File: src/rtl/fetch_sequencer.sv
// Fetch sequencer: owns the PC and issues one imem request at a time; REQ->WAIT->HOLD gives >=3 cycles/instr.
// Stalls in REQ until imem_req_ready and in HOLD until if_ready; memory responses are never stalled.
module fetch_sequencer #(
  parameter int              XLEN     = 64,
  parameter logic [XLEN-1:0] RESET_PC = '0,
  parameter logic [XLEN-1:0] HALT_PC  = 'h13c
) (
  input  logic            clk,
  input  logic            rst_n,
  input  logic            redirect_valid,
  input  logic [XLEN-1:0] redirect_pc,
  output logic            imem_req_valid,
  output logic [XLEN-1:0] imem_req_addr,
  input  logic            imem_req_ready,
  input  logic            imem_rsp_valid,
  input  logic [31:0]     imem_rsp_data,
  output logic            if_valid,
  output logic [XLEN-1:0] if_pc,
  output logic [31:0]     if_instr,
  input  logic            if_ready,
  output logic            halted,
  output logic [31:0]     fetch_count
);

  typedef enum logic [2:0] {
    IDLE = 3'd0,
    REQ  = 3'd1,
    WAIT = 3'd2,
    HOLD = 3'd3,
    HALT = 3'd4
  } state_t;

  localparam logic [XLEN-1:0] PC_STEP   = 'd4;
  localparam logic [31:0]     COUNT_MAX = 32'hFFFF_FFFF;

  state_t          state_q, state_d;
  logic [XLEN-1:0] pc_q, pc_d;
  logic            drop_q, drop_d;
  logic [XLEN-1:0] if_pc_q, if_pc_d;
  logic [31:0]     if_instr_q, if_instr_d;
  logic [31:0]     count_q, count_d;

  always_ff @(posedge clk or negedge rst_n) begin
    if (!rst_n) begin
      state_q    <= IDLE;
      pc_q       <= RESET_PC;
      drop_q     <= 1'b0;
      if_pc_q    <= '0;
      if_instr_q <= '0;
      count_q    <= '0;
    end else begin
      state_q    <= state_d;
      pc_q       <= pc_d;
      drop_q     <= drop_d;
      if_pc_q    <= if_pc_d;
      if_instr_q <= if_instr_d;
      count_q    <= count_d;
    end
  end

  always_comb begin
    state_d    = state_q;
    pc_d       = pc_q;
    drop_d     = drop_q;
    if_pc_d    = if_pc_q;
    if_instr_d = if_instr_q;
    count_d    = count_q;

    case (state_q)
      IDLE: state_d = REQ;
      REQ: begin
        if (imem_req_ready) state_d = WAIT;
      end
      WAIT: begin
        if (imem_rsp_valid) begin
          if (drop_q) begin
            drop_d  = 1'b0;
            state_d = REQ;
          end else begin
            if_pc_d    = pc_q;
            if_instr_d = imem_rsp_data;
            state_d    = HOLD;
          end
        end
      end
      HOLD: begin
        if (if_ready) begin
          if (count_q != COUNT_MAX) count_d = count_q + 32'd1;
          pc_d    = pc_q + PC_STEP;
          state_d = (if_pc_q == HALT_PC) ? HALT : REQ;
        end
      end
      HALT: state_d = HALT;
      default: state_d = IDLE;
    endcase

    // A redirect wins over everything above: undo any capture/count and
    // decide only whether an in-flight response must be swallowed.
    if (redirect_valid) begin
      pc_d       = redirect_pc;
      if_pc_d    = if_pc_q;
      if_instr_d = if_instr_q;
      count_d    = count_q;
      case (state_q)
        REQ: begin
          if (imem_req_ready) begin
            state_d = WAIT;
            drop_d  = 1'b1;
          end else begin
            state_d = REQ;
          end
        end
        WAIT: begin
          if (imem_rsp_valid) begin
            state_d = REQ;
            drop_d  = 1'b0;
          end else begin
            state_d = WAIT;
            drop_d  = 1'b1;
          end
        end
        default: begin
          state_d = REQ;
          drop_d  = 1'b0;
        end
      endcase
    end
  end

  assign imem_req_valid = (state_q == REQ);
  assign imem_req_addr  = pc_q;
  assign if_valid       = (state_q == HOLD);
  assign if_pc          = if_pc_q;
  assign if_instr       = if_instr_q;
  assign halted         = (state_q == HALT);
  assign fetch_count    = count_q;

endmodule
File: config.mk
export PLATFORM = asap7
export DESIGN_NAME = fetch_sequencer
export DESIGN_NICKNAME = d
export VERILOG_FILES = /design/src/rtl/fetch_sequencer.sv
export SDC_FILE = /design/constraint.sdc
export NUM_CORES = 1
export LEC_CHECK = 0
export BUFFER_PORTS_ARGS = -buffer_cell BUFx2_ASAP7_75t_R
export CAP_MARGIN = 20
export CORE_MARGIN = 2.5
export CORE_UTILIZATION = 60
export CORNER = WC
export CTS_BUF_LIST = BUFx8_ASAP7_75t_R
export CTS_CLUSTER_DIAMETER = 5
export DETAILED_ROUTE_END_ITERATION = 8
export PLACE_DENSITY_LB_ADDON = 0.12
export SETUP_SLACK_MARGIN = 30.0
export SLEW_MARGIN = 20
export SYNTH_ARGS = -nofsm -noshare
export SYNTH_HDL_FRONTEND = slang
export SYNTH_SLANG_ARGS = --single-unit
File: constraint.sdc
# times in ps, capacitances in fF
create_clock -name clk -period 810 [get_ports clk]
set_clock_uncertainty 5 [all_clocks]
set_input_delay 121.5 -clock clk [delete_from_list [all_inputs] [get_ports clk]]
set_output_delay 121.5 -clock clk [all_outputs]
set_load 2 [all_outputs]
==> results of run 1 <==
-- routing by layer --
layer / wire, um / global-route usage (%) / vias to the layer above
M1: - / - / 4739
M2: 1480 / 23.7 / 7150
M3: 2080 / 20.9 / 1120
M4: 707 / 5.76 / 211
M5: 258 / 4.13 / 2
M6: 0 / 0 / 0
M7: 0 / 0 / -
-- sequential cells by signal (all words and copies together) (netlist names) --
signal and flops:
drop_q 1, fetch_count 32, if_instr 32, if_pc 64, imem_req_addr 64, state_q 3
-- cells in the mapped netlist, types with 2 or more instances --
cell	number	area, um^2
NOR3x1	14	2.25
OR5x1	35	4.08
XNOR2x2	41	6.58
BUFx3	5	0.437
AND4x1	22	2.25
AND3x1	18	1.57
OR2x2	27	2.36
OR4x2	5	0.583
OAI21x1	17	1.98
BUFx6f	4	0.583
OR5x2	2	0.262
OR4x1	59	6.02
AO21x1	69	6.04
AO22x1	3	0.394
AND5x1	23	2.68
OR3x1	51	4.46
OA21x2	71	7.25
OA31x2	2	0.437
AO31x2	31	7.23
DFFASRHQNx1	196	74.3
AO32x1	2	0.233
OA211x2	10	1.17
OA221x2	6	1.40
AOI21x1	5	0.583
NOR2x1	26	2.27
BUFx2	69	5.03
OAI22x1	2	0.292
NAND2x1	79	6.91
AOI221x1	2	0.408
INVx1	210	9.19
AND2x2	84	7.35
-- stage by stage --
stage | setup slack, ps | power, mW | util, %
2_1_floorplan | 292 | 0.564 | -
3_3_place_gp | 206 | 0.681 | 71.6
3_5_place_dp | 202 | 0.685 | 71.6
4_1_cts | 228 | 0.844 | 73.9
5_1_grt | 216 | 0.871 | 74.2
6_report | 223 | 0.840 | 74.2
-- cell type report --
| cell class | count | area share (%) |
|---|---|---|
| inverters | 210 | 4.54 |
| clock buffers | 18 | 1.55 |
| repair buffers | 315 | 11.8 |
| well taps | 122 | 1.75 |
| clock inverters | 13 | 1.50 |
| multi-input cells | 709 | 38.1 |
| flip-flops and latches | 196 | 36.6 |
| tie cells | 196 | 4.22 |
-- power groups by stage --
stage          sequential (mW)  clock, mW  combinational [mW]
2_1_floorplan            0.340          0               0.224
3_3_place_gp             0.351          0               0.330
3_5_place_dp             0.352          0               0.333
4_1_cts                  0.347      0.162               0.334
5_1_grt                  0.351      0.169               0.351
6_report                 0.347      0.162               0.331
-- path summary, 6_finish.rpt --
check	from	end	cells past startpoint
hold / removal	rst_n	if_instr[28]	1
setup reg to reg	imem_req_addr[19]	imem_req_addr[41]	7
min in group clk	redirect_pc[20]	imem_req_addr[20]	2
hold reg to reg	fetch_count[31]	fetch_count[31]	1
max in group asynchronous	rst_n	if_pc[45]	4
setup / recovery	imem_req_addr[19]	imem_req_addr[41]	7
-- logic make-up (layout without fill, tap and decap cells) --
group           Yosys count  in the layout  synth area share [%]
xor+xnor                 41             41                  3.93
flops                   196            196                  44.4
compound gates          223            223                  16.7
buf+inv                 289            556                  9.21
other cells               1            196                0.0262
simple gates            445            445                  25.7
==> impl_metrics.tcl, run 1 <==
set metrics [dict create \
    tritoncts "built" \
    layout-drive-gt1-share_pct 37.8 \
    htreeDepth 4 \
    cts.sinks 196 \
    cts_setup_buffers 0 \
    reg2reg_setup_slack_ps 223 \
    syn_area_um2 167 \
    leakagePower_nw 1860 \
    grt_setup_unrepaired "false" \
    drc_errors 0 \
    cts_hold_buffers 0 \
    track_usage_pct 11.1 \
    ys_types 36 \
    ctsResizeCount 0 \
    first_pass_iters 4 \
    holdWs_ps 25.9 \
    antenna_cells 0 \
    synth_area_per_cell_um2 0.140 \
    nets 1747 \
    first_global_vias 11400 \
    dieArea_um2 471 \
    fin_crit_ps 587 \
    wl_per_cell_um 2.54 \
    cp_data_required_time_ps 893 \
    clk_pin_slew_ps 32 \
    clockBufferDepth 2 \
    slew_viol_final 0 \
    crit_path_start_kind "flop" \
    gp_congestion 0.567 \
    ys_async_sr_fraction_pct 100 \
    fillerInstances 1470 \
    dp.cells 1744 \
    fin_setup_tns_ps 0 \
    ys_seq_area_share_pct 44.4 \
    fmax_ghz 1.70 \
    ys.flop_type "DFFASRHQNx1" \
    grt_overflow 0 \
    avgViaCountPerCell 7.43 \
    maxCapViolCount 0 \
    slowest_delay_ps 128 \
    core_area_um2 274 \
    grt_max_degree 85 \
    crit_path_end_kind "flop" \
    crit_fanout 10 \
    final_area_um2 203 \
    wl_um 4520 \
    crit_chain "OR4x1 > OR5x1 > OR3x1 > BUFx4f > BUFx4f > OR5x1 > AO31x2" \
    ys_ff_latch 196 \
    clockPowerShare_pct 19.2 \
    start_util_pct 61.1 \
    die_h_um 21.7 \
    port_buffers 296 \
    cts_inserted_buffers 17 \
    die-width_um 21.7 \
    status "finished, final reports clean" \
    min_path_type "in -> async" \
    layout.cells.non_filler 1779 \
    layout_commonest_cell "BUFx2" \
    root_buffer "BUFx8" \
    crit_type "reg -> reg" \
    final_cell_mix "303 x BUFx2, 209 x INVx1, 196 x DFFASRHQNx1, 196 x TIEHIx1, 84 x AND2x2" \
    rows 61 \
    drt_iter0_drc 400 \
    setup_violations 0 \
    clock_latency_ps 97 \
    grt_pass1_wl_um 6660 \
    swShare_pct 37.0 \
    final_hold_viol_count 0 \
    dpl_cell_area_um2 196 \
    top_level_ports 297 \
    ys.warnings.count 1 \
    p_int_uw 527 \
    hpwl_um 3500 \
    ir_worst_vdd_uv 3490 \
    fin_crit_sh_pct 72.4 \
    ant_nets 0 \
    synthCells 1195 \
    area_delta_synth_final_pct 21.5 \
    regArea_um2 74.3 \
    relSlewSlack_pct 26.6 \
    crit_slowest_cell "DFFASRHQNx1" \
    switching_power_uw 311 \
    p_per_area_nw_per_um2 4130 \
    p_seq_share_pct 41.4 \
    multi_input_area_um2 77.5 \
    via_count 13200 \
    tightestPinTransition_ps 235 \
    crit_buf_inv 2 \
    cp.arrival_ps 670 \
    p_comb_share_pct 39.4 \
    crit_family "simple AND/OR/NAND/NOR gates" \
]
No activity file was read; power rests on OpenSTA's default activity.
==> run 2: changes to the inputs <==
--- a/config.mk
+++ b/config.mk
@@ -8,7 +8,7 @@
 export BUFFER_PORTS_ARGS = -buffer_cell BUFx2_ASAP7_75t_R
 export CAP_MARGIN = 20
 export CORE_MARGIN = 2.5
-export CORE_UTILIZATION = 60
+export CORE_UTILIZATION = 57
 export CORNER = WC
 export CTS_BUF_LIST = BUFx8_ASAP7_75t_R
 export CTS_CLUSTER_DIAMETER = 5
==> constraint.sdc (replaced) <==
# times in ps, capacitances in fF
create_clock -name clk -period 590 [get_ports clk]
set_clock_uncertainty 5 [all_clocks]
set_input_delay 88.5 -clock clk [delete_from_list [all_inputs] [get_ports clk]]
set_output_delay 88.5 -clock clk [all_outputs]
set_load 2 [all_outputs]
==> impl_metrics.tcl, run 2 (synthesis results as in run 1) <==
set metrics [dict create \
    layout_commonest_cell "BUFx2" \
    die-width_um 22.1 \
    fillerInstances 1574 \
    tightestPinTransition_ps 258 \
    crit_slowest_cell "DFFASRHQNx1" \
    slowest_delay_ps 130 \
    fmax_ghz 1.83 \
    area_delta_synth_final_pct 22.6 \
    dieArea_um2 490 \
    slew_viol_final 0 \
    crit_family "simple AND/OR/NAND/NOR gates" \
    relSlewSlack_pct 19.5 \
    regArea_um2 74.3 \
    drt_iter0_drc 334 \
    cts_setup_buffers 0 \
    fin_crit_ps 546 \
    maxCapViolCount 0 \
    first_pass_iters 4 \
    cts_hold_buffers 0 \
    p_per_area_nw_per_um2 5640 \
    cts.sinks 196 \
    grt_pass1_wl_um 6860 \
    clockBufferDepth 2 \
    avgViaCountPerCell 7.30 \
    wl_um 4710 \
    grt_overflow 0 \
    root_buffer "BUFx8" \
    fin_setup_tns_ps 0 \
    crit_fanout 11 \
    min_path_type "in -> async" \
    clk_pin_slew_ps 31 \
    ir_worst_vdd_uv 2850 \
    core_area_um2 286 \
    fin_crit_sh_pct 92.5 \
    multi_input_area_um2 77.5 \
    port_buffers 296 \
    cp_data_required_time_ps 673 \
    gp_congestion 0.569 \
    dpl_cell_area_um2 199 \
    via_count 13300 \
    hpwl_um 3720 \
    cp.arrival_ps 630 \
    first_global_vias 11600 \
    track_usage_pct 11.2 \
    drc_errors 0 \
    cp_common_cell "OR4x1" \
    cts_inserted_buffers 17 \
    setup_violations 0 \
    start_util_pct 58.6 \
    tritoncts "built" \
    crit_type "reg -> reg" \
    final_cell_mix "335 x BUFx2, 209 x INVx1, 196 x DFFASRHQNx1, 196 x TIEHIx1, 84 x AND2x2" \
    final_hold_viol_count 0 \
    antenna_cells 0 \
    crit_path_start_kind "flop" \
    crit_chain "OR4x1 > OR4x1 > OR3x1 > OR5x1 > OA221x2" \
    status "finished, final reports clean" \
    leakagePower_nw 1890 \
    nets 1782 \
    crit_path_end_kind "flop" \
    final_area_um2 205 \
    grt_max_degree 92 \
    rows 62 \
    ctsResizeCount 0 \
    layout-drive-gt1-share_pct 39.1 \
    top_level_ports 297 \
    grt_setup_unrepaired "false" \
    clock_latency_ps 97 \
    wl_per_cell_um 2.59 \
    die_h_um 22.1 \
    htreeDepth 4 \
    crit_buf_inv 0 \
    ant_nets 0 \
]
## run 2: final cells by class
class / count / share of cell area (%)
Clock inverter: 15 / 1.33
Sequential cell: 196 / 36.2
Multi-Input combinational cell: 709 / 37.8
Tie cell: 196 / 4.18
Tap cell: 124 / 1.76
Inverter: 210 / 4.50
Timing Repair Buffer: 350 / 12.8
Clock buffer: 17 / 1.45
## run 2: path summary, 6_finish.rpt
path | slack [ps] | depth (start not counted) | end | start
worst max-delay path | 44 | 5 | imem_req_addr[63] | imem_req_addr[8]
min in group clk | 9 | 3 | imem_req_addr[30] | redirect_pc[30]
worst min-delay path | 0.8 | 1 | if_instr[22] | rst_n
worst max register to register | 44 | 5 | imem_req_addr[63] | imem_req_addr[8]
max in group asynchronous | 389 | 2 | imem_req_addr[36] | rst_n
worst min register to register | 84 | 1 | fetch_count[31] | fetch_count[31]
## run 2: where the power goes
part / switching, mW / total, mW / internal, mW / leakage (nW)
Sequential: 0.0553 / 0.470 / 0.414 / 477
Combinational: 0.250 / 0.469 / 0.217 / 1330
Clock: 0.126 / 0.217 / 0.0909 / 85.3
## run 2: per-layer routing
metal | up-vias | wire length, um | global-route usage, %
M1 | 4810 | - | -
M2 | 7132 | 1530 | 24.6
M3 | 1130 | 2090 | 20.8
M4 | 193 | 784 | 6.01
M5 | 0 | 303 | 4.08
M6 | 0 | 0 | 0
M7 | - | 0 | 0
## run 2: per-stage QoR
step	utilization [%]	worst slack, ps	hold WS (ps)	cells	power, mW
final	71.8	44.0	0.797	1817	1.16
after global routing	71.8	38.1	6.04	1817	1.20
after CTS	71.8	51.0	7.60	1817	1.16
after detailed placement	69.8	55.0	85.1	1785	0.948
after global placement	69.8	62.3	81.5	1785	0.943
after floorplan	-	71.8	55.3	1390	0.774
==> run 3: changes to the inputs <==
--- a/config.mk
+++ b/config.mk
@@ -6,7 +6,6 @@
 export NUM_CORES = 1
 export LEC_CHECK = 0
 export BUFFER_PORTS_ARGS = -buffer_cell BUFx2_ASAP7_75t_R
-export CAP_MARGIN = 20
 export CORE_MARGIN = 2.5
 export CORE_UTILIZATION = 57
 export CORNER = WC
==> constraint.sdc (replaced) <==
# times in ps, capacitances in fF
create_clock -name clk -period 590 [get_ports clk]
set_clock_uncertainty 5 [all_clocks]
set_input_delay 118 -clock clk [delete_from_list [all_inputs] [get_ports clk]]
set_output_delay 118 -clock clk [all_outputs]
set_load 2 [all_outputs]
==> impl_metrics.tcl, run 3 (synthesis results as in run 1) <==
set metrics [dict create \
    crit_slowest_cell "DFFASRHQNx1" \
    multi_input_area_um2 77.5 \
    m2_usage_pct 24.3 \
    crit_chain "INVx1 > AND3x1 > AND4x1 > BUFx6f > BUFx16f > BUFx16f > OA21x2" \
    cts_inserted_buffers 17 \
    tritoncts "built" \
    die-width_um 22.1 \
    grt_use_m4_pct 5.88 \
    drt_iter0_drc 279 \
    grt_overflow 0 \
    use_m3_pct 21.0 \
    avgViaCountPerCell 7.31 \
    core_area_um2 286 \
    final_hold_viol_count 0 \
    ir_worst_vdd_uv 2890 \
    via_count 13300 \
    reg2regPathDepth 7 \
    track_usage_pct 11.1 \
    nets 1785 \
    fin_crit_ps 559 \
    cp_num_cells 7 \
    reg2reg_to "if_pc[45]" \
    layout_commonest_cell "BUFx2" \
    clk_pin_slew_ps 30 \
    antenna_cells 0 \
    dr_wl_m4_um 758 \
    slowest_delay_ps 115 \
    reg2reg_setup_slack_ps 31 \
    fin_setup_tns_ps 0 \
    crit_family "buffers and inverters" \
    crit_path_end_kind "flop" \
    fin_crit_sh_pct 94.7 \
    critPathLaunch "state_q[1]" \
    gp_congestion 0.577 \
    relSlewSlack_pct 27.6 \
    fillerInstances 1562 \
    area_delta_synth_final_pct 22.9 \
    clockBufferDepth 2 \
    clock_latency_ps 97 \
    grt_max_degree 84 \
    cp-endpoint "if_pc[45]" \
    layout-drive-gt1-share_pct 39.2 \
    grt_pass1_wl_um 6810 \
    grt_busiest_layer "M2" \
    min_path_type "in -> async" \
    first_global_vias 11600 \
    status "finished, final reports clean" \
    maxCapViolCount 0 \
    m3WireLength_um 2100 \
    drc_errors 0 \
    crit_type "reg -> reg" \
    die_h_um 22.1 \
    cp_common_cell "BUFx16f" \
    regArea_um2 74.3 \
    rows 62 \
    crit_buf_inv 4 \
    hpwl_um 3700 \
    top_level_ports 297 \
    root_buffer "BUFx8" \
    slew_viol_final 0 \
    start_util_pct 58.6 \
    wl_per_cell_um 2.56 \
    p_per_area_nw_per_um2 5590 \
    ctsResizeCount 0 \
    reg2reg_from "state_q[1]" \
    crit_fanout 40 \
    cts_hold_buffers 0 \
    grt_setup_unrepaired "false" \
    fmax_ghz 1.79 \
    cp.arrival_ps 619 \
    cp_data_required_time_ps 650 \
    ant_nets 0 \
    wl_um 4670 \
    final_cell_mix "339 x BUFx2, 210 x INVx1, 196 x DFFASRHQNx1, 196 x TIEHIx1, 84 x AND2x2" \
    layout.cells.non_filler 1820 \
    dieArea_um2 490 \
    place_ws_ps 62.2 \
    first_pass_iters 4 \
    finalWorstSetupSlack_ps 31.1 \
    htreeDepth 4 \
    tightestPinTransition_ps 232 \
    routedLengthm2_um 1540 \
    leakagePower_nw 1920 \
    cts_setup_buffers 0 \
    crit_path_start_kind "flop" \
    port_buffers 296 \
    cts.sinks 196 \
    dp.cells 1786 \
    setup_violations 0 \
]
==> run 3: cell count changes in the layout (fill, tap and decap cells not counted), sizes merged <==
cell / before / now
BUF: 367 / 370
==> run 3: metal layers <==
metal	part of all wire (%)	vias up
M7	0	-
M6	0	0
M5	5.6	0
M4	16	177
M3	45	1125
M2	33	7178
M1	-	4816
==> run 3: worst min path at each step <==
| stage | depth (start not counted) | slack (ps) | start | endpoint |
|---|---|---|---|---|
| 2_1_floorplan | 1 | 77 | fetch_count[31] | fetch_count[31] |
| 3_3_place_gp | 1 | 81 | fetch_count[31] | fetch_count[31] |
| 3_5_place_dp | 1 | 83 | fetch_count[31] | fetch_count[31] |
| 4_1_cts | 3 | 39 | redirect_pc[30] | imem_req_addr[30] |
| 5_1_grt | 1 | 37 | rst_n | if_instr[22] |
| 6_report | 1 | 35 | rst_n | if_instr[22] |
==> run 3: area by class of cell <==
type                            count  share of cell area [%]
Tie cell                          196                    4.17
Clock buffer                       17                    1.45
Sequential cell                   196                    36.1
Tap cell                          124                    1.76
Timing Repair Buffer              353                    13.1
Multi-Input combinational cell    709                    37.7
Clock inverter                     15                    1.22
Inverter                          210                    4.49
==> run 3: through the flow <==
step / power (mW) / instance area (um^2) / hold slack (ps) / utilization, %
after floorplan: 0.774 / 176 / 77.5 / -
after global placement: 0.944 / 199 / 80.9 / 69.8
after detailed placement: 0.949 / 199 / 82.5 / 69.8
after CTS: 1.16 / 205 / 38.7 / 71.7
after global routing: 1.19 / 206 / 37.0 / 72.0
final: 1.15 / 206 / 35.3 / 72.0
==> run 3: worst register-to-register path, stage by stage, from the launching register on <==
cell and delay [ps]:
DFFASRHQNx1 115, INVx1 50, AND3x1 71, AND4x1 67
BUFx6f 33, BUFx16f 30, BUFx16f 87, OA21x2 71
==> run 3: where the power goes <==
group          switching, mW  internal, mW
combinational          0.250         0.220
clock                  0.120        0.0891
sequential            0.0551         0.414
